The PDK used here is IHP SG13G2 with a modified .lib file: the timing, capacitance and power values were changed, while the .lef, .gds and wire RC files are unchanged. All results below are for the modified .lib, and differ from what the original PDK gives.

<file path="src/rtl/serial_result_collector_if.sv">
// Interface bundle for serial_result_collector: serial input stream, flag
// control and the valid/ready output side. The optional statistics outputs
// exist only when SERIAL_COLLECTOR_STATS_EN is defined.
interface serial_result_collector_if #(
    parameter int WIDTH = 4,
    parameter int CNT_W = 3
);
    logic             start_c;
    logic             c;
    logic             out_ready;
    logic             clear_flags;
    logic             out_valid;
    logic [WIDTH-1:0] out_data;
    logic [CNT_W-1:0] fifo_count;
    logic             busy;
    logic             overflow;
    logic             frame_abort;
`ifdef SERIAL_COLLECTOR_STATS_EN
    logic [15:0]      words_rx;
    logic [15:0]      words_drop;

    modport slave (
        input  start_c, c, out_ready, clear_flags,
        output out_valid, out_data, fifo_count, busy, overflow, frame_abort,
        output words_rx, words_drop
    );
    modport master (
        output start_c, c, out_ready, clear_flags,
        input  out_valid, out_data, fifo_count, busy, overflow, frame_abort,
        input  words_rx, words_drop
    );
`else
    modport slave (
        input  start_c, c, out_ready, clear_flags,
        output out_valid, out_data, fifo_count, busy, overflow, frame_abort
    );
    modport master (
        output start_c, c, out_ready, clear_flags,
        input  out_valid, out_data, fifo_count, busy, overflow, frame_abort
    );
`endif
endinterface

</file>
<file path="src/rtl/serial_result_collector.sv">
// serial_result_collector: deserializes LSB-first WIDTH-bit result frames
// (framed by start_c) into words, buffers them in a DEPTH-entry FIFO and
// presents them on a valid/ready interface. Sticky flags report dropped
// words (overflow) and truncated frames (frame_abort).
// Optional feature macro: SERIAL_COLLECTOR_STATS_EN adds saturating 16-bit
// words_rx / words_drop counters.
module serial_result_collector #(
    parameter int WIDTH = 4,
    parameter int DEPTH = 4,
    parameter int CNT_W = 3
) (
    input  logic                     clk,
    input  logic                     reset,
    serial_result_collector_if.slave bus
);
    localparam int                PTR_W  = (DEPTH > 1) ? $clog2(DEPTH) : 1;
    localparam int                BIT_W  = (WIDTH > 1) ? $clog2(WIDTH) : 1;
    localparam logic [BIT_W-1:0]  LAST   = BIT_W'(WIDTH - 1);
    localparam logic [CNT_W-1:0]  FULL   = CNT_W'(DEPTH);

    typedef enum logic {S_IDLE, S_SHIFT} state_t;

    state_t             r_state;
    state_t             w_state_nxt;
    logic [BIT_W-1:0]   r_cnt;
    logic [BIT_W-1:0]   w_cnt_nxt;
    logic [WIDTH-1:0]   r_shift;
    logic [WIDTH-1:0]   w_shift_nxt;
    logic [WIDTH-1:0]   w_bit0;
    logic [WIDTH-1:0]   w_captured;
    logic [WIDTH-1:0]   w_word;
    logic               w_done;
    logic               w_abort;

    logic [WIDTH-1:0]   r_mem [DEPTH];
    logic [PTR_W-1:0]   r_wr_ptr;
    logic [PTR_W-1:0]   r_rd_ptr;
    logic [CNT_W-1:0]   r_count;
    logic               r_overflow;
    logic               r_frame_abort;
    logic               w_valid;
    logic               w_pop;
    logic               w_push_ok;
    logic               w_drop;

    // Frame FSM state, bit counter and partial word.
    always_ff @(posedge clk) begin
        if (reset) begin
            r_state <= S_IDLE;
            r_cnt   <= '0;
            r_shift <= '0;
        end else begin
            r_state <= w_state_nxt;
            r_cnt   <= w_cnt_nxt;
            r_shift <= w_shift_nxt;
        end
    end

    // Next-state logic: capture bits, detect completed words and restarts.
    always_comb begin
        w_state_nxt       = r_state;
        w_cnt_nxt         = r_cnt;
        w_shift_nxt       = r_shift;
        w_done            = 1'b0;
        w_abort           = 1'b0;
        w_bit0            = '0;
        w_bit0[0]         = bus.c;
        w_captured        = r_shift;
        w_captured[r_cnt] = bus.c;
        w_word            = w_captured;
        unique case (r_state)
            S_IDLE: begin
                if (bus.start_c) begin
                    if (WIDTH == 1) begin
                        // A one-bit word is complete in its start cycle.
                        w_done      = 1'b1;
                        w_word      = w_bit0;
                        w_shift_nxt = '0;
                        w_cnt_nxt   = '0;
                    end else begin
                        w_shift_nxt = w_bit0;
                        w_cnt_nxt   = BIT_W'(1);
                        w_state_nxt = S_SHIFT;
                    end
                end
            end
            S_SHIFT: begin
                if (bus.start_c) begin
                    // New frame overrides the partial one; this c is its bit 0.
                    w_abort     = 1'b1;
                    w_shift_nxt = w_bit0;
                    w_cnt_nxt   = BIT_W'(1);
                end else if (r_cnt == LAST) begin
                    w_done      = 1'b1;
                    w_shift_nxt = '0;
                    w_cnt_nxt   = '0;
                    w_state_nxt = S_IDLE;
                end else begin
                    w_shift_nxt = w_captured;
                    w_cnt_nxt   = r_cnt + 1'b1;
                end
            end
            default: w_state_nxt = S_IDLE;
        endcase
    end

    assign w_valid   = (r_count != '0);
    assign w_pop     = w_valid && bus.out_ready;
    // A full FIFO still accepts a word when the head leaves on the same edge.
    assign w_push_ok = w_done && ((r_count != FULL) || w_pop);
    assign w_drop    = w_done && !w_push_ok;

    // FIFO storage; stale entries are harmless because pointers gate reads.
    always_ff @(posedge clk) begin
        if (w_push_ok) begin
            r_mem[r_wr_ptr] <= w_word;
        end
    end

    // FIFO pointers, occupancy and sticky flags (a set beats a clear).
    always_ff @(posedge clk) begin
        if (reset) begin
            r_wr_ptr      <= '0;
            r_rd_ptr      <= '0;
            r_count       <= '0;
            r_overflow    <= 1'b0;
            r_frame_abort <= 1'b0;
        end else begin
            if (w_push_ok) r_wr_ptr <= r_wr_ptr + 1'b1;
            if (w_pop)     r_rd_ptr <= r_rd_ptr + 1'b1;
            if (w_push_ok && !w_pop)      r_count <= r_count + 1'b1;
            else if (!w_push_ok && w_pop) r_count <= r_count - 1'b1;
            r_overflow    <= w_drop  || (r_overflow    && !bus.clear_flags);
            r_frame_abort <= w_abort || (r_frame_abort && !bus.clear_flags);
        end
    end

    assign bus.out_valid   = w_valid;
    assign bus.out_data    = w_valid ? r_mem[r_rd_ptr] : '0;
    assign bus.fifo_count  = r_count;
    assign bus.busy        = (r_state == S_SHIFT);
    assign bus.overflow    = r_overflow;
    assign bus.frame_abort = r_frame_abort;

`ifdef SERIAL_COLLECTOR_STATS_EN
    logic [15:0] r_words_rx;
    logic [15:0] r_words_drop;

    // Saturating counters of completed and dropped words.
    always_ff @(posedge clk) begin
        if (reset) begin
            r_words_rx   <= '0;
            r_words_drop <= '0;
        end else begin
            if (w_done && (r_words_rx != 16'hFFFF))   r_words_rx   <= r_words_rx + 1'b1;
            if (w_drop && (r_words_drop != 16'hFFFF)) r_words_drop <= r_words_drop + 1'b1;
        end
    end

    assign bus.words_rx   = r_words_rx;
    assign bus.words_drop = r_words_drop;
`endif
endmodule

</file>
<file path="src/flat_wrapper.sv">
// flat-port wrapper written by rule: the top's interface ports become plain ports
module serial_result_collector_flat 
#(
    parameter int WIDTH = 4,
    parameter int DEPTH = 4,
    parameter int CNT_W = 3
)
  (clk, reset, bus_start_c, bus_c, bus_out_ready, bus_clear_flags, bus_out_valid, bus_out_data, bus_fifo_count, bus_busy, bus_overflow, bus_frame_abort);
  serial_result_collector_if #(.WIDTH(WIDTH), .CNT_W(CNT_W)) bus_i ();
  input  logic clk;
  input  logic reset;
  input wire logic [$bits(bus_i.start_c)-1:0] bus_start_c;
  input wire logic [$bits(bus_i.c)-1:0] bus_c;
  input wire logic [$bits(bus_i.out_ready)-1:0] bus_out_ready;
  input wire logic [$bits(bus_i.clear_flags)-1:0] bus_clear_flags;
  output wire logic [$bits(bus_i.out_valid)-1:0] bus_out_valid;
  output wire logic [$bits(bus_i.out_data)-1:0] bus_out_data;
  output wire logic [$bits(bus_i.fifo_count)-1:0] bus_fifo_count;
  output wire logic [$bits(bus_i.busy)-1:0] bus_busy;
  output wire logic [$bits(bus_i.overflow)-1:0] bus_overflow;
  output wire logic [$bits(bus_i.frame_abort)-1:0] bus_frame_abort;
  assign bus_i.start_c = bus_start_c;
  assign bus_i.c = bus_c;
  assign bus_i.out_ready = bus_out_ready;
  assign bus_i.clear_flags = bus_clear_flags;
  assign bus_out_valid = bus_i.out_valid;
  assign bus_out_data = bus_i.out_data;
  assign bus_fifo_count = bus_i.fifo_count;
  assign bus_busy = bus_i.busy;
  assign bus_overflow = bus_i.overflow;
  assign bus_frame_abort = bus_i.frame_abort;
  serial_result_collector #(.WIDTH(WIDTH), .DEPTH(DEPTH), .CNT_W(CNT_W)) u_core (.clk(clk), .reset(reset), .bus(bus_i));
endmodule
</file>
<file path="config.mk">
export PLATFORM = ihp-sg13g2
export DESIGN_NAME = serial_result_collector_flat
export DESIGN_NICKNAME = d
export VERILOG_FILES = /design/src/rtl/serial_result_collector_if.sv /design/src/rtl/serial_result_collector.sv /design/src/flat_wrapper.sv
export SDC_FILE = /design/constraint.sdc
export NUM_CORES = 1
export LEC_CHECK = 0
export ABC_CLOCK_PERIOD_IN_PS = 1300
export CAP_MARGIN = 40
export CORE_ASPECT_RATIO = 1.25
export CORE_MARGIN = 24
export CORE_UTILIZATION = 40
export DETAILED_ROUTE_END_ITERATION = 8
export DONT_BUFFER_PORTS = 1
export GPL_TIMING_DRIVEN = 1
export HOLD_SLACK_MARGIN = 0.12
export LIB_FILES = /design/modified/sg13g2_stdcell_typ_1p20V_25C.lib
export SETUP_SLACK_MARGIN = 0.05
export SYNTH_ARGS = -nofsm -noshare
export SYNTH_HDL_FRONTEND = slang
export SYNTH_SLANG_ARGS = --single-unit
</file>
<file path="constraint.sdc">
create_clock -name clk -period 1.3 [get_ports clk]
set_input_delay 0.26 -clock clk [delete_from_list [all_inputs] [get_ports clk]]
set_output_delay 0.26 -clock clk [all_outputs]
set_load 0.1 [all_outputs]
</file>
<file path="ihp-sg13g2_excerpts/config.mk">
# Some lines of ihp-sg13g2/config.mk
# A value set with ?= is a default, which the design's own settings replace.
export DONT_USE_CELLS += \
sg13g2_lgcp_1 \
sg13g2_sighold \
sg13g2_slgcp_1 \
sg13g2_dfrbp_2
export IO_PLACER_V ?= Metal2
export IO_PLACER_H ?= Metal3
export MIN_ROUTING_LAYER    ?= Metal2
export MAX_ROUTING_LAYER    ?= Metal5
</file>
<file path="ihp-sg13g2_excerpts/tech.lef">
# Some lines of ihp-sg13g2/lef/sg13g2_tech.lef
LAYER Metal2
  TYPE ROUTING ;
  DIRECTION VERTICAL ;
  PITCH 0.48 ;
  WIDTH 0.20 ;
END Metal2
LAYER Metal3
  TYPE ROUTING ;
  DIRECTION HORIZONTAL ;
  PITCH 0.42 ;
  WIDTH 0.20 ;
END Metal3
LAYER Metal4
  TYPE ROUTING ;
  DIRECTION VERTICAL ;
  PITCH 0.48 ;
  WIDTH 0.20 ;
END Metal4
LAYER Metal5
  TYPE ROUTING ;
  DIRECTION HORIZONTAL ;
  PITCH 0.42 ;
  WIDTH 0.20 ;
END Metal5
# Some lines of ihp-sg13g2/lef/sg13g2_stdcell.lef
SITE CoreSite
  CLASS CORE ;
  SIZE 0.48 BY 3.78 ;
END CoreSite
</file>
<file path="ihp-sg13g2_excerpts/setRC.tcl">
# Some lines of ihp-sg13g2/setRC.tcl
# kohm/um and pF/um, for estimates until the routed wires are extracted.
set_layer_rc -layer Metal2 -resistance 2.53519E-03 -capacitance 1.69121E-04
set_layer_rc -layer Metal3 -resistance 1.54329E-03 -capacitance 1.82832E-04
set_layer_rc -layer Metal4 -resistance 6.31424E-04 -capacitance 1.66454E-04
set_layer_rc -layer Metal5 -resistance 6.84051E-04 -capacitance 8.57431E-05
set_wire_rc -signal -resistance 2.07259E-03 -capacitance 1.73072E-04
set_wire_rc -clock -resistance 2.48603E-03 -capacitance 1.44812E-04
</file>
<file path="ihp-sg13g2_excerpts/modified/cells.lib">
/* modified .lib (not the original values) */
/* Excerpt of the modified library that the flow read. Cells: for some kinds of gate, the type with
   the most total area after synthesis of run 1. It also covers part of the worst setup path after
   layout of run 1. Some of that path's arcs have their delay table, with only the index points near
   the path's slews and loads. Of an arc's conditions, only those that set its delay on the path are
   kept. Further tables are examples, with their first few index points only. Other cells,
   attributes and tables are omitted. */
/* /design/modified/sg13g2_stdcell_typ_1p20V_25C.lib (modified) */
library (sg13g2_stdcell_typ_1p20V_25C) {
  delay_model : table_lookup;
  capacitive_load_unit (1,pf);
  leakage_power_unit : "1pW";
  time_unit : "1ns";
  voltage_unit : "1V";
  nom_voltage : 1.2;
  power_lut_template (POWER_7x7ds1) {
    variable_1 : input_transition_time;
    variable_2 : total_output_net_capacitance;
  }
  lu_table_template (TIMING_DELAY_7x7ds1) {
    variable_1 : input_net_transition;
    variable_2 : total_output_net_capacitance;
  }
  power_lut_template (passive_POWER_7x1ds1) {
    variable_1 : input_transition_time;
  }
  cell (sg13g2_a21oi_1) {
    area : 9.072;
    cell_leakage_power : 91.5816;
    pin (Y) {
      direction : "output";
      function : "!((A1*A2)+B1)";
      max_capacitance : 0.3;
      timing () {
        related_pin : "A1";
        timing_sense : negative_unate;
        timing_type : combinational;
        cell_rise (TIMING_DELAY_7x7ds1) {
          index_1 ("0.0186, 0.0966, 0.174");
          index_2 ("0.001, 0.0234, 0.039");
          values ( \
            "0.0680198, 0.259119, 0.389667", \
            "0.105339, 0.306185, 0.437348", \
            "0.125768, 0.345755, 0.478587" \
          );
        }
      }
    }
    pin (A1) {
      direction : "input";
      capacitance : 0.00271253;
    }
    pin (A2) {
      direction : "input";
      capacitance : 0.00274454;
    }
    pin (B1) {
      direction : "input";
      capacitance : 0.00259046;
    }
  }
  cell (sg13g2_and2_1) {
    area : 9.072;
    cell_leakage_power : 101.831;
    pin (X) {
      direction : "output";
      function : "(A*B)";
      max_capacitance : 0.3;
    }
    pin (A) {
      direction : "input";
      capacitance : 0.00287309;
    }
    pin (B) {
      direction : "input";
      capacitance : 0.00286582;
    }
  }
  cell (sg13g2_and2_2) {
    area : 10.8864;
    pin (X) {
      direction : "output";
      function : "(A*B)";
      max_capacitance : 0.6;
      timing () {
        related_pin : "A";
        timing_sense : positive_unate;
        timing_type : combinational;
        cell_fall (TIMING_DELAY_7x7ds1) {
          index_1 ("0.0186, 0.0966");
          index_2 ("0.078, 0.1296");
          values ( \
            "0.142076, 0.190431", \
            "0.175174, 0.223516" \
          );
        }
      }
    }
    pin (A) {
      direction : "input";
      capacitance : 0.00286866;
    }
    pin (B) {
      direction : "input";
      capacitance : 0.00288514;
    }
  }
  cell (sg13g2_buf_16) {
    area : 45.36;
    cell_leakage_power : 955.919;
    pin (X) {
      direction : "output";
      function : "A";
      max_capacitance : 4.8;
      timing () {
        related_pin : "A";
        timing_sense : positive_unate;
        timing_type : combinational;
        cell_rise (TIMING_DELAY_7x7ds1) {
          index_1 ("0.0186, 0.0966, 0.174");
          index_2 ("0.001, 0.3744, 0.624");
          values ( \
            "0.0789171, 0.183218, 0.245344", \
            "0.13199, 0.237974, 0.299969", \
            "0.166417, 0.275243, 0.336963" \
          );
        }
      }
    }
    pin (A) {
      direction : "input";
      capacitance : 0.0136399;
    }
  }
  cell (sg13g2_dfrbpq_1) {
    area : 48.9888;
    cell_leakage_power : 362.466;
    pin (Q) {
      direction : "output";
      function : "IQ";
      max_capacitance : 0.3;
    }
    pin (CLK) {
      direction : "input";
      capacitance : 0.00312974;
      internal_power () {
        rise_power (passive_POWER_7x1ds1) {
          index_1 ("0.0186, 0.0966");
          values ( \
            "0.0101631, 0.00980766" \
          );
        }
      }
    }
    pin (D) {
      direction : "input";
      capacitance : 0.00160417;
    }
    pin (RESET_B) {
      direction : "input";
      capacitance : 0.00574793;
    }
    ff (IQ,IQN) {
      clear : "RESET_B'";
      clocked_on : "CLK";
      next_state : "D";
    }
  }
  cell (sg13g2_dfrbpq_2) {
    area : 50.8032;
    pin (Q) {
      direction : "output";
      function : "IQ";
      max_capacitance : 0.6;
      timing () {
        related_pin : "CLK";
        timing_sense : non_unate;
        timing_type : rising_edge;
        cell_rise (TIMING_DELAY_7x7ds1) {
          index_1 ("0.0186, 0.0966");
          index_2 ("0.001, 0.0468");
          values ( \
            "0.221072, 0.315803", \
            "0.270637, 0.365356" \
          );
        }
      }
    }
    pin (CLK) {
      direction : "input";
      capacitance : 0.00314034;
    }
    pin (D) {
      direction : "input";
      capacitance : 0.00160831;
    }
    pin (RESET_B) {
      direction : "input";
      capacitance : 0.00579771;
    }
    ff (IQ,IQN) {
      clear : "RESET_B'";
      clocked_on : "CLK";
      next_state : "D";
    }
  }
  cell (sg13g2_inv_1) {
    area : 5.4432;
    cell_leakage_power : 47.8824;
    pin (Y) {
      direction : "output";
      function : "!(A)";
      max_capacitance : 0.3;
      timing () {
        related_pin : "A";
        timing_sense : negative_unate;
        timing_type : combinational;
        cell_rise (TIMING_DELAY_7x7ds1) {
          index_1 ("0.0186, 0.0966");
          index_2 ("0.001, 0.0234");
          values ( \
            "0.0300245, 0.123949", \
            "0.0581568, 0.185973" \
          );
        }
      }
    }
    pin (A) {
      direction : "input";
      capacitance : 0.00263805;
    }
  }
  cell (sg13g2_mux2_1) {
    area : 18.144;
    cell_leakage_power : 182.291;
    pin (X) {
      direction : "output";
      function : "(!S*A0)+(S*A1)";
      max_capacitance : 0.3;
      internal_power () {
        related_pin : "S";
        rise_power (POWER_7x7ds1) {
          index_1 ("0.0186, 0.0966");
          index_2 ("0.001, 0.0234, 0.039");
          values ( \
            "0.0108921, 0.0113488, 0.0113818", \
            "0.0107825, 0.0112161, 0.0112862" \
          );
        }
      }
    }
    pin (A0) {
      direction : "input";
      capacitance : 0.00244688;
    }
    pin (A1) {
      direction : "input";
      capacitance : 0.00253846;
    }
    pin (S) {
      direction : "input";
      capacitance : 0.00444427;
    }
  }
  cell (sg13g2_mux4_1) {
    area : 38.1024;
    pin (X) {
      direction : "output";
      function : "(A0*(!S0*!S1))+(A1*(S0*!S1))+(A2*(!S0*S1))+(A3*(S0*S1))";
      max_capacitance : 0.3;
      timing () {
        related_pin : "S0";
        timing_sense : negative_unate;
        timing_type : combinational;
        when : "(A2 * !A3 * S1)";
        cell_fall (TIMING_DELAY_7x7ds1) {
          index_1 ("0.0966, 0.174");
          index_2 ("0.001, 0.0234, 0.039");
          values ( \
            "0.225051, 0.302622, 0.341342", \
            "0.249298, 0.326784, 0.365084" \
          );
        }
      }
    }
    pin (A0) {
      direction : "input";
      capacitance : 0.00244851;
    }
    pin (A1) {
      direction : "input";
      capacitance : 0.00242857;
    }
    pin (A2) {
      direction : "input";
      capacitance : 0.00244732;
    }
    pin (A3) {
      direction : "input";
      capacitance : 0.00250167;
    }
    pin (S0) {
      direction : "input";
      capacitance : 0.00725893;
    }
    pin (S1) {
      direction : "input";
      capacitance : 0.00441588;
    }
  }
  cell (sg13g2_nand3b_1) {
    area : 12.7008;
    cell_leakage_power : 104.929;
    pin (Y) {
      direction : "output";
      function : "!(!A_N*B*C)";
      max_capacitance : 0.3;
      timing () {
        related_pin : "A_N";
        timing_sense : positive_unate;
        timing_type : combinational;
        cell_rise (TIMING_DELAY_7x7ds1) {
          index_1 ("0.0186, 0.0966");
          index_2 ("0.001, 0.0234, 0.039");
          values ( \
            "0.0587515, 0.127865, 0.17423", \
            "0.0945313, 0.164322, 0.210844" \
          );
        }
      }
    }
    pin (A_N) {
      direction : "input";
      capacitance : 0.00164469;
    }
    pin (B) {
      direction : "input";
      capacitance : 0.00220009;
    }
    pin (C) {
      direction : "input";
      capacitance : 0.00221248;
    }
  }
  cell (sg13g2_nor2_1) {
    area : 7.2576;
    cell_leakage_power : 74.6312;
    pin (Y) {
      direction : "output";
      function : "!(A+B)";
      max_capacitance : 0.3;
      timing () {
        related_pin : "A";
        timing_sense : negative_unate;
        timing_type : combinational;
        cell_rise (TIMING_DELAY_7x7ds1) {
          index_1 ("0.0186, 0.0966, 0.174");
          index_2 ("0.001, 0.0234, 0.039");
          values ( \
            "0.0373336, 0.153896, 0.233799", \
            "0.0583934, 0.181596, 0.261768", \
            "0.0698365, 0.205764, 0.286959" \
          );
        }
      }
      internal_power () {
        related_pin : "B";
        rise_power (POWER_7x7ds1) {
          index_1 ("0.0186, 0.0966, 0.174");
          index_2 ("0.001, 0.0234");
          values ( \
            "0.00251203, 0.00298187", \
            "0.00241821, 0.00269703", \
            "0.0025915, 0.00267215" \
          );
        }
      }
    }
    pin (A) {
      direction : "input";
      capacitance : 0.00328393;
    }
    pin (B) {
      direction : "input";
      capacitance : 0.00315258;
    }
  }
  cell (sg13g2_o21ai_1) {
    area : 9.072;
    cell_leakage_power : 139.304;
    pin (Y) {
      direction : "output";
      function : "!((A1+A2)*B1)";
      max_capacitance : 0.3;
      timing () {
        related_pin : "A1";
        timing_sense : negative_unate;
        timing_type : combinational;
        cell_rise (TIMING_DELAY_7x7ds1) {
          index_1 ("0.0186, 0.0966, 0.174");
          index_2 ("0.001, 0.0234");
          values ( \
            "0.0648363, 0.216918", \
            "0.0924879, 0.248351", \
            "0.110467, 0.275252" \
          );
        }
      }
    }
    pin (A1) {
      direction : "input";
      capacitance : 0.00343898;
    }
    pin (A2) {
      direction : "input";
      capacitance : 0.00340741;
    }
    pin (B1) {
      direction : "input";
      capacitance : 0.00327382;
    }
  }
  cell (sg13g2_or4_1) {
    area : 14.5152;
    cell_leakage_power : 141.484;
    pin (X) {
      direction : "output";
      function : "(A+B+C+D)";
      max_capacitance : 0.3;
      timing () {
        related_pin : "A";
        timing_sense : positive_unate;
        timing_type : combinational;
        cell_rise (TIMING_DELAY_7x7ds1) {
          index_1 ("0.0186, 0.0966");
          index_2 ("0.001, 0.0234, 0.039");
          values ( \
            "0.055391, 0.112497, 0.148728", \
            "0.0907166, 0.147697, 0.183941" \
          );
        }
      }
    }
    pin (A) {
      direction : "input";
      capacitance : 0.00258785;
    }
    pin (B) {
      direction : "input";
      capacitance : 0.00249715;
    }
    pin (C) {
      direction : "input";
      capacitance : 0.00246439;
    }
    pin (D) {
      direction : "input";
      capacitance : 0.00238229;
    }
  }
  cell (sg13g2_tiehi) {
    area : 7.2576;
    cell_leakage_power : 55.1628;
    pin (L_HI) {
      direction : "output";
      function : "1";
    }
  }
  cell (sg13g2_xor2_1) {
    area : 14.5152;
    cell_leakage_power : 201.451;
    pin (X) {
      direction : "output";
      function : "(A^B)";
      max_capacitance : 0.3;
      timing () {
        related_pin : "A";
        timing_sense : non_unate;
        timing_type : combinational;
        cell_rise (TIMING_DELAY_7x7ds1) {
          index_1 ("0.0186, 0.0966");
          index_2 ("0.001, 0.0234, 0.039");
          values ( \
            "0.0610752, 0.198294, 0.292274", \
            "0.0908332, 0.232718, 0.327004" \
          );
        }
      }
    }
    pin (A) {
      direction : "input";
      capacitance : 0.00649216;
    }
    pin (B) {
      direction : "input";
      capacitance : 0.00580324;
    }
  }
}
</file>
(results with the modified .lib)
---- Word-level counts from Yosys, hierarchy flattened ----
Memories as Yosys holds them, arrays and structs flattened. A register that Yosys moved wholly into a read port is not among the register bits.
Cells that the tools add are included.
Widths: inputs -> output; s select.
operators by class
  reductions and logical operators ........ 16
  equal/unequal tests ..................... 3
  mux-type cells .......................... 26
  $add $sub $neg .......................... 5
  magnitude comparators ................... 2
  bitwise gates (word level) .............. 1
operators with widths
  operator             count
  $mux 4               4
  $mux 1               10
  $mux 2               5
  $logic_and 1x1->1    8
  $pmux 4 s2           1
  $add 2x1->2 const B  3
  $mux 3               2
  $bwmux 4             1
  $pmux 2 s2           1
  $add 3x1->3 const B  1
  $logic_not 1->1      3
  $logic_or 1x1->1     3
  $lt 2x3->1 const B   1
  $ne 3x3->1 const B   1
  $reduce_bool 3->1    1
  $sub 3x1->3 const B  1
  $demux 1 s2          1
  $eq 2x2->1 const B   1
  $ge 2x1->1 const B   1
  $ne 2x2->1 const B   1
  $pmux 1 s2           1
  $reduce_bool 2->1    1
  $not 1->1            1
storage, ports and cells
  RAM bits ................................ 16
  input bits .............................. 6
  logic and storage cells ................. 62
  register bits ........................... 16
  memories kept ........................... 1
  output and inout port bits .............. 11
memories
  name          depth  width  read ports  clocked after Yosys merged registers in  wr ports  line                           RTL
  u_core.r_mem  4      4      1           1                                        1         serial_result_collector.sv:35  logic [WIDTH-1:0] r_mem [DEPTH];

---- Depth between registers and ports, before layout ----
Gate-level depths: netlist of run 1.
  word-level depth ........................ 9
  mapped depth ............................ 6
  gate-level depth less buffers ........... 4

---- Worst setup path before layout of run 1 ----
OpenSTA, ideal clock, no wires.
  path type ............................... reg-to-output
  start ................................... register u_core.r_count[1] (netlist: u_core.bus.fifo_count[1])
  end ..................................... output port bus_out_data[0]
  data required time ...................... 1040 ps
  slack ................................... -884 ps
  arrival time ............................ 1924 ps
  stages on the path, launching flop included .. 5
  buffers on the path ..................... 2
  cells stage by stage .................... dfrbpq_1 > buf_2 > or3_1 > buf_1 > and2_1
on the way
  cells in the longest elaborated chain, start to end .. 2
ends and longest elaborated chain
  item                     line                            RTL
  start, declared          serial_result_collector.sv:38   logic [CNT_W-1:0] r_count;
  start signal, assigned   serial_result_collector.sv:131  if (w_push_ok && !w_pop) r_count <= r_count + 1'b1;
  start signal, assigned   serial_result_collector.sv:132  else if (!w_push_ok && w_pop) r_count <= r_count - 1'b1;
  $reduce_bool 3->1        serial_result_collector.sv:107  assign w_valid = (r_count != '0);
  named net bus_out_valid  flat_wrapper.sv:16              output wire logic [$bits(bus_i.out_valid)-1:0] bus_out_valid;
  $mux 4                   serial_result_collector.sv:139  assign bus.out_data = w_valid ? r_mem[r_rd_ptr] : '0;
  end, declared            flat_wrapper.sv:17              output wire logic [$bits(bus_i.out_data)-1:0] bus_out_data;
The timed path passes the listed nets, and every way through them passes these cells.

---- Use of the excerpt's cells after synthesis of run 1 ----
instances and area
  cell              count  total area (um^2)
  dfrbpq_1          34     1665.6
  mux2_1            21     381.0
  mux4_1            4      152.4
  nor2_1            15     108.9
  buf_16            2      90.7
  o21ai_1           8      72.6
  nand3b_1          5      63.5
  and2_1            6      54.4
  a21oi_1           5      45.4
  inv_1             6      32.7
  or4_1             2      29.0
  xor2_1            2      29.0
  tiehi             1      7.3
  other types (22)  52     538.7
  all cells         163    3271.2

---- Slew, load and delay along the final worst setup path of run 1 ----
With extracted wires. A load is pins plus wire; the timer also models wire resistance, so a delay can differ from the table's value at that load.
start of the path
  path type ............................... reg-to-output
  launch clock arrival .................... 0.3249 ns
arcs
  cell      arc       edge in and out  wire delay to the input (ns)  input transition (ns)  fanout  output load (pF)  cell delay (ns)  output arrival (ns)
  dfrbpq_2  CLK to Q  rise to rise     0.0000                        0.0566                 4       0.0431            0.3317           0.6566
  mux4_1    S0 to X   rise to fall     0.0009                        0.1282                 1       0.0037            0.2444           0.9019
  and2_2    A to X    fall to fall     0.0000                        0.0392                 1       0.1040            0.1738           1.0757
at the end point
  arrival time ............................ 1.0776 ns
  data required time ...................... 1.0400 ns
  slack ................................... -0.0376 ns

(results with the modified .lib)
==> run_results.csv, run 1 <==
group,metric,value,unit
timing,slew_viol_final,0,
global_route,grt_use_metal3,6.03,%
place,gp_congestion,0.457,
worst_setup_path,critical_path_class,"reg2out",
layout,syn_to_final_growth,20.6,%
timing,rsz0062_at_grt,"yes",
global_route,grtUsagemetal2,10.1,%
synthesis,synth-compound-area-share,6.60,%
routing,wl_metal4,51,um
power_and_ir_drop,leakagePower,243,nW
routing,drc,0,
clocking,ctsRootBufferMaster,"buf_4",
layout,layout_commonest_cell,"tiehi",
clocking,cts_tree,"done",
synthesis,synth_comb_area_leader,"simple AND/OR/NAND/NOR gates",
routing,drt-total-wl,5200,um
floorplanning,die_area,19200,um2
clocking,clk_latency,0.33,ns
global_route,grt_pass1_vias,1228,
synthesis,synth_cell_types,35,
timing,hold_viol_final,0,
outcome,violations,"negative setup slack",
hold_path,worstHoldStart,"bus_out_ready",
synthesis,synthMuxAreaShare,16.3,%
routing,num_vias,1244,
timing,fin_setup_tns,-0.140,ns
floorplanning,dieHeight,149,um
worst_setup_path,reg2reg_to,"u_core.r_mem[1][0]",
worst_setup_path,required,1.04,ns
timing,period_needed,1.34,ns
routing,viasPerCell,5.55,
timing,fin_ws,-0.0376,ns
hold_path,min_path_type,"in2reg",
layout,fillerInstances,469,
global_route,grt_usage,3.92,%
routing,wl_metal2,2950,um
floorplanning,fp.dieW,129,um
timing,finalClockSkew,0.00690,ns
synthesis,yosysWarnings,1,
floorplanning,rows,26,
outcome,status,"complete, but fails checks",
floorplanning,taps,0,
routing,dr.pass1.iters,4,
clocking,cts_buffers,9,
synthesis,syn_area,3270,um2
global_route,grt_use_metal4,0,%
worst_setup_path,crit_path_start_kind,"flop",
routing,drt_iter0_markers,77,
power_and_ir_drop,ir_drop,2430,uV
worst_setup_path,cp-endpoint,"bus_out_data[2]",
layout,stdcell_count,224,
power_and_ir_drop,total_power,2.01,mW
timing,worst_slew_pin_slew,0.305,ns
layout,nNetsFinal,225,
worst_setup_path,crit_fanout,4,
synthesis,synthCells,163,
synthesis,yosysSeqAreaShare,50.9,%
power_and_ir_drop,power_density,510,nW/um2
global_route,grt_pass1_wl,7860,um
layout,final_cell_mix,"tiehi, dfrbpq_1, mux2_1",
layout,post_route_cells_drive_above_1_share,21.9,%
worst_setup_path,r2r_setup_slack,0.11,ns
layout,antenna_cells,0,
synthesis,ys.flop_type,"dfrbpq_1",
global_route,overflow,0,
routing,routed-wl-metal3,2200,um
synthesis,yosys.area_share.simple,17.9,%
worst_setup_path,r2r_cells,6,
synthesis,synth_xor_area_share,1.33,%
worst_setup_path,worstPathArrival,1.08,ns
routing,antenna_left,0,
place,placed_cells,198,
synthesis,ys_ff_latch,34,
global_route,grt.busiest_layer,"Metal2",
floorplanning,start_util,41.3,%
timing,timing.final.crit_share,103,%
clocking,cts_max_path_buffers,2,
clocking,clk_pin_slew,0.06,ns
routing,wl_per_cell,23.2,um
floorplanning,coreArea,7930,um2
timing,drv_fanout,0,
place,hpwlAfterDp,3620,um
global_route,grt_max_degree,16,
global_route,antenna_found_initial,0,
timing,setup_viol,4,
synthesis,postSynthAreaPerCell,20.1,um2
clocking,cts.sinks,34,
worst_setup_path,r2r_start,"u_core.bus.fifo_count[2]",
place,portBuffers,0,
job,drv_cap,0,
timing,slew_headroom,87.8,%
worst_setup_path,cp-end-kind,"output port",
clocking,h-tree-depth,3,
timing,max_freq,748,MHz
floorplanning,io_pins,17,
[how the worst min path moves through the flow]
| stage | to | slack, ns | depth (start not counted) |
|---|---|---|---|
| final | flop | 0.13 | 3 |
| after global routing | flop | 0.12 | 3 |
| after CTS | flop | 0.12 | 3 |
| after detailed placement | u_core.r_cnt[0] | 0.33 | 1 |
| after global placement | u_core.r_cnt[0] | 0.33 | 1 |
| after floorplan | u_core.r_shift[3] | 0.31 | 1 |
[metrics by stage]
| step | hold WS (ns) | area, um2 | utilization (%) | setup slack [ns] |
|---|---|---|---|---|
| after floorplan | 0.313 | 3600 | - | -0.0680 |
| after global placement | 0.332 | 3450 | 43.6 | 0.121 |
| after detailed placement | 0.333 | 3450 | 43.6 | 0.113 |
| after CTS | 0.121 | 3820 | 48.2 | -0.0669 |
| after global routing | 0.121 | 3950 | 49.8 | -0.119 |
| final | 0.128 | 3950 | 49.8 | -0.0376 |
[critical path: stages, from the launching register on]
cell	delay (ns)
dfrbpq_2	0.33
mux4_1	0.24
and2_2	0.17
[per-layer routing]
layer / up-vias / share of wire, %
Metal1: 689 / -
Metal2: 541 / 57
Metal3: 14 / 42
Metal4: 0 / 0.98
Metal5: - / 0
[synthesized netlist by cell type (all sizes together), types with 2 or more instances]
library cell / number / area, um2
xor2: 2 / 29.0
dfrbpq: 34 / 1670
nand3: 5 / 45.4
mux2: 21 / 381
nor4: 2 / 21.8
a22oi: 4 / 43.4
nor2: 16 / 120
nand2b: 3 / 32.7
o21ai: 8 / 72.6
and2: 6 / 54.4
nor2b: 7 / 63.5
a21oi: 5 / 45.4
nor3: 2 / 18.1
mux4: 4 / 152
a21o: 2 / 25.4
nand2: 6 / 47.2
buf: 12 / 189
inv: 6 / 32.7
or4: 3 / 45.4
a221oi: 2 / 29.0
nand3b: 5 / 63.5
or3: 2 / 25.4
[cell type report]
cell class	instances	area [um2]	share of cell area (%)
sequential	34	1670	42.4
multi-input combinational	110	1400	35.5
timing repair buffer	24	365	9.24
tie	34	247	6.25
clock buffer	16	225	5.70
inverter	6	34.5	0.874
[sequential cells by signal, summed over array words and instances (netlist names), named ones only]
signal,cells
u_core.r_mem,16
u_core.r_shift,4
u_core.bus.fifo_count,3
u_core.r_cnt,2
u_core.r_rd_ptr,2
u_core.r_wr_ptr,2
u_core.bus.busy,1
u_core.bus.frame_abort,1
u_core.bus.overflow,1
[logic make-up after synthesis]
logic type             count (synthesis)
AO/OA/AOI/OAI                         21
XOR/XNOR                               3
buffers and inverters                 18
flip-flops                            34
multiplexers                          25
other                                  1
AND/OR/NAND/NOR                       61
[where the power goes]
part	switching (mW)	internal, mW
clock	0.273	0.319
sequential	0.00545	1.31
combinational	0.0609	0.0480
[timing repair]
item                                    in CTS  in global routing
hold endpoints to repair                    18                  2
setup buffers                                4                  0
hold buffers                                 3                  2
pin swaps                                    1                  1
gates resized for setup                     11                 17
endpoints found under the setup margin       9                 24
Note: power is estimated with default switching activity, not from simulation.
==> run 2: changes to the inputs <==
--- a/config.mk
+++ b/config.mk
@@ -7,6 +7,8 @@
 export LEC_CHECK = 0
 export ABC_CLOCK_PERIOD_IN_PS = 1300
 export CAP_MARGIN = 40
+export CELL_PAD_IN_SITES_DETAIL_PLACEMENT = 1
+export CELL_PAD_IN_SITES_GLOBAL_PLACEMENT = 2
 export CORE_ASPECT_RATIO = 1.25
 export CORE_MARGIN = 24
 export CORE_UTILIZATION = 40
@@ -15,6 +17,7 @@
 export GPL_TIMING_DRIVEN = 1
 export HOLD_SLACK_MARGIN = 0.12
 export LIB_FILES = /design/modified/sg13g2_stdcell_typ_1p20V_25C.lib
+export PLACE_DENSITY_LB_ADDON = 0.1
 export SETUP_SLACK_MARGIN = 0.05
 export SYNTH_ARGS = -nofsm -noshare
 export SYNTH_HDL_FRONTEND = slang
(results with the modified .lib)
==> run_results.csv, run 2 (synthesis gave the netlist of run 1 again) <==
group,metric,value,unit
timing,holdWs,0.140,ns
worst_setup_path,crit_path_start_kind,"flop",
clocking,clk_latency,0.34,ns
worst_setup_path,required,1.04,ns
routing,wl_metal4,70,um
clocking,ctsRootBufferMaster,"buf_4",
timing,fin_ws,-0.0609,ns
hold_path,worstHoldStart,"bus_out_ready",
place,place_ws,0.0891,ns
power_and_ir_drop,combPwrFrac,5.4,%
floorplanning,io_pins,17,
clocking,cts_buffers,9,
job,drv_cap,0,
global_route,overflow,0,
floorplanning,start_util,41.3,%
routing,drt_iter0_markers,100,
outcome,status,"complete, but fails checks",
floorplanning,dieHeight,149,um
global_route,grt_max_degree,16,
global_route,grt_usage,4.58,%
routing,wl_per_cell,26.7,um
timing,rsz0062_at_grt,"yes",
routing,drc,0,
routing,dr.pass1.iters,4,
layout,stdcell_area,3980,um2
global_route,grt_pass1_vias,1352,
timing,hold_viol_final,0,
power_and_ir_drop,p_seq_share,64.8,%
place,portBuffers,0,
worst_setup_path,r2r_setup_slack,0.12,ns
floorplanning,coreArea,7930,um2
clocking,cts_tree,"done",
layout,largest_reg_flops,16,
timing,slew_viol_final,0,
layout,layout_commonest_cell,"tiehi",
floorplanning,taps,0,
layout,utilization,50.3,%
worst_setup_path,critical_path_class,"reg2out",
power_and_ir_drop,leakagePower,227,nW
global_route,antenna_found_initial,0,
routing,wl_metal2,3660,um
layout,stdcell_count,228,
floorplanning,rows,26,
floorplanning,fp.dieW,129,um
timing,slew_headroom,87.5,%
outcome,violations,"negative setup slack",
layout,nNetsFinal,229,
routing,drt-total-wl,6090,um
place,gp_congestion,0.472,
clocking,cts_max_path_buffers,2,
power_and_ir_drop,power_density,508,nW/um2
hold_path,min_path_type,"in2reg",
worst_setup_path,worstPathArrival,1.10,ns
timing,finalClockSkew,0.0111,ns
timing,timing.final.crit_share,105,%
place,placed_cells,199,
floorplanning,die_area,19200,um2
timing,setup_viol,4,
clocking,h-tree-depth,3,
timing,fin_setup_tns,-0.223,ns
worst_setup_path,cp-end-kind,"output port",
timing,worst_slew_pin_slew,0.312,ns
timing,period_needed,1.36,ns
routing,antenna_left,0,
place,hpwlAfterDp,4390,um
clocking,clk_pin_slew,0.06,ns
power_and_ir_drop,p_int,1.67,mW
power_and_ir_drop,total_power,2.03,mW
power_and_ir_drop,switching_power,0.354,mW
layout,post_route_cells_drive_above_1_share,21.9,%
timing,max_freq,735,MHz
routing,viasPerCell,5.68,
routing,num_vias,1294,
routing,routed-wl-metal3,2360,um
power_and_ir_drop,p_sw_share,17.5,%
timing,drv_fanout,0,
power_and_ir_drop,ir_drop,2810,uV
layout,syn_to_final_growth,21.8,%
clocking,cts.sinks,34,
layout,antenna_cells,0,
global_route,grt_pass1_wl,9190,um
worst_setup_path,r2r_start,"u_core.bus.fifo_count[1]",
layout,final_cell_mix,"tiehi, dfrbpq_1, mux2_1",
power_and_ir_drop,p_clk_share,29.9,%
layout,regMostFlops,"u_core.r_mem",
worst_setup_path,crit_fanout,4,
place,placed_area,3460,um2
run 2: path summary, 6_finish.rpt:
kind                                                  to  cells past startpoint
worst min-delay path                                flop                      3
worst max register to register  u_core.bus.fifo_count[2]                      4
worst max-delay path                     bus_out_data[3]                      2
worst min register to register         u_core.r_shift[3]                      1
run 2: worst max-delay path: stages (launching register included):
cell and delay, ns:
dfrbpq_2 0.34, mux4_1 0.25, and2_2 0.17
run 2: area by class of cell:
class	count	area [um2]
fillers	519	3940
flip-flops and latches	34	1680
multi-input cells	110	1400
repair buffers	28	401
tie cells	34	247
clock buffers	16	225
inverters	6	34.5
run 2: what timing repair did:
| action | 4_1_cts | 5_1_grt |
|---|---|---|
| setup buffers | 4 | 4 |
| pin swaps | 1 | 4 |
| endpoints found under the hold margin | 18 | 1 |
| gates cloned | 0 | 0 |
| hold buffers | 2 | 2 |
| resized for setup | 11 | 15 |
| endpoints found under the setup margin | 8 | 27 |
run 2: per-layer routing:
layer	share of wire, %	vias to the layer above	track usage [%]
Metal1	-	694	-
Metal2	60	581	12.7
Metal3	39	19	6.31
Metal4	1.1	0	0
Metal5	0	-	0
run 2: power by group through the flow:
| stage | Sequential (mW) | Clock [mW] | Combinational [mW] |
|---|---|---|---|
| global route | 1.31 | 0.680 | 0.120 |
| floorplan | 1.34 | 0 | 0.0785 |
| finish | 1.31 | 0.605 | 0.109 |
| global placement | 1.33 | 0 | 0.0836 |
| CTS | 1.31 | 0.623 | 0.0998 |
| detailed placement | 1.34 | 0 | 0.0847 |
==> run 3: changes to the inputs <==
--- a/config.mk
+++ b/config.mk
@@ -19,6 +19,7 @@
 export LIB_FILES = /design/modified/sg13g2_stdcell_typ_1p20V_25C.lib
 export PLACE_DENSITY_LB_ADDON = 0.1
 export SETUP_SLACK_MARGIN = 0.05
+export SKIP_CTS_REPAIR_TIMING = 1
 export SYNTH_ARGS = -nofsm -noshare
 export SYNTH_HDL_FRONTEND = slang
 export SYNTH_SLANG_ARGS = --single-unit
(results with the modified .lib)
==> run_results.csv, run 3 (synthesis gave the netlist of run 1 again) <==
group,metric,value,unit
outcome,status,"complete, but fails checks",
outcome,violations,"max-fanout violations, negative setup slack",
timing,worst_slew_pin_slew,0.443,ns
routing,routed-wl-metal3,2360,um
worst_setup_path,crit_path_start_kind,"flop",
global_route,grt_use_metal3,6.22,%
hold_path,worstHoldPathCells,3,
layout,syn_to_final_growth,19.8,%
global_route,grt.busiest_layer,"Metal2",
clocking,cts_max_path_buffers,2,
layout,post_route_cells_drive_above_1_share,19.6,%
floorplanning,dieHeight,149,um
power_and_ir_drop,ir_drop,2790,uV
clocking,ctsRootBufferMaster,"buf_4",
place,hpwlAfterDp,4390,um
layout,antenna_cells,0,
global_route,grt_max_degree,16,
routing,wl_metal2,3470,um
routing,drc,0,
timing,drv_fanout,1,
global_route,grt_use_metal4,0,%
timing,rsz0062_at_grt,"yes",
timing,hold_viol_final,0,
layout,layout_commonest_cell,"tiehi",
power_and_ir_drop,total_power,2.02,mW
clocking,cts_buffers,9,
place,place_ws,0.0891,ns
global_route,overflow,0,
clocking,cts_tree,"done",
power_and_ir_drop,leakagePower,229,nW
floorplanning,start_util,41.3,%
job,drv_cap,0,
floorplanning,fp.dieW,129,um
global_route,grt_pass1_wl,8970,um
layout,largest_reg_flops,16,
place,portBuffers,0,
timing,period_needed,1.36,ns
power_and_ir_drop,power_density,515,nW/um2
clocking,clk_latency,0.34,ns
layout,fillerInstances,521,
timing,fin_ws,-0.0585,ns
global_route,grtUsagemetal2,12.4,%
worst_setup_path,worstPathArrival,1.10,ns
clocking,cts.sinks,34,
routing,wl_metal4,74,um
clocking,h-tree-depth,3,
routing,drt-total-wl,5910,um
global_route,grt_usage,4.48,%
layout,stdcell_area,3920,um2
hold_path,min_path_type,"in2reg",
global_route,grt_pass1_vias,1353,
worst_setup_path,crit_fanout,4,
routing,num_vias,1284,
timing,setup_viol,4,
routing,dr.pass1.iters,4,
timing,slew_viol_final,0,
routing,wl_per_cell,26.2,um
floorplanning,taps,0,
timing,holdWs,0.138,ns
place,gp_congestion,0.472,
clocking,clk_pin_slew,0.06,ns
floorplanning,coreArea,7930,um2
worst_setup_path,cp-end-kind,"output port",
floorplanning,rows,26,
layout,regMostFlops,"u_core.r_mem",
timing,slew_headroom,82.3,%
layout,final_cell_mix,"tiehi, dfrbpq_1, mux2_1",
worst_setup_path,r2r_cells,5,
place,placed_area,3460,um2
floorplanning,die_area,19200,um2
routing,antenna_left,0,
routing,drt_iter0_markers,85,
routing,viasPerCell,5.71,
timing,max_freq,736,MHz
timing,timing.final.crit_share,105,%
layout,nNetsFinal,226,
worst_setup_path,critical_path_class,"reg2out",
timing,fin_setup_tns,-0.219,ns
timing,finalClockSkew,0.00974,ns
worst_setup_path,required,1.04,ns
floorplanning,io_pins,17,
global_route,antenna_found_initial,0,
[run 3: cell count changes in the layout (fill, tap and decap cells not counted), moves of 2 or more]
cell	previous run	this run
buf_1	9	12
buf_4	18	20
buf_8	3	1
buf_2	8	3
[run 3: critical path: stages (launching register included)]
cell and delay (ns):
dfrbpq_2 0.34, mux4_1 0.25, and2_2 0.17
[run 3: cell type report]
class	instances	area, um2	area share [%]
flip-flops and latches	34	1680	42.8
multi-input cells	110	1390	35.6
repair buffers	25	343	8.75
tie cells	34	247	6.30
clock buffers	16	225	5.74
inverters	6	32.7	0.833
[run 3: per-stage QoR]
stage / cells / util (%)
floorplan: 196 / -
global placement: 199 / 43.7
detailed placement: 199 / 43.7
CTS: 215 / 46.5
global route: 225 / 49.5
finish: 225 / 49.5
[run 3: worst paths after layout]
check / from / slack, ns / endpoint
worst max-delay path: flop / -0.06 / bus_out_data[2]
worst min-delay path: bus_out_ready / 0.14 / flop
worst max register to register: u_core.r_cnt[1] / 0.16 / u_core.bus.fifo_count[2]
worst min register to register: u_core.r_shift[3] / 0.35 / u_core.r_shift[3]
[run 3: power by group]
group          internal (mW)  total [mW]  switching, mW
clock                  0.319       0.600          0.281
sequential              1.31        1.31        0.00600
combinational         0.0444       0.106         0.0620
[run 3: layer usage]
layer | part of all wire (%) | vias to the layer above
Metal2 | 59 | 580
Metal4 | 1.3 | 0
Metal3 | 40 | 16
Metal1 | - | 688
Metal5 | 0 | -
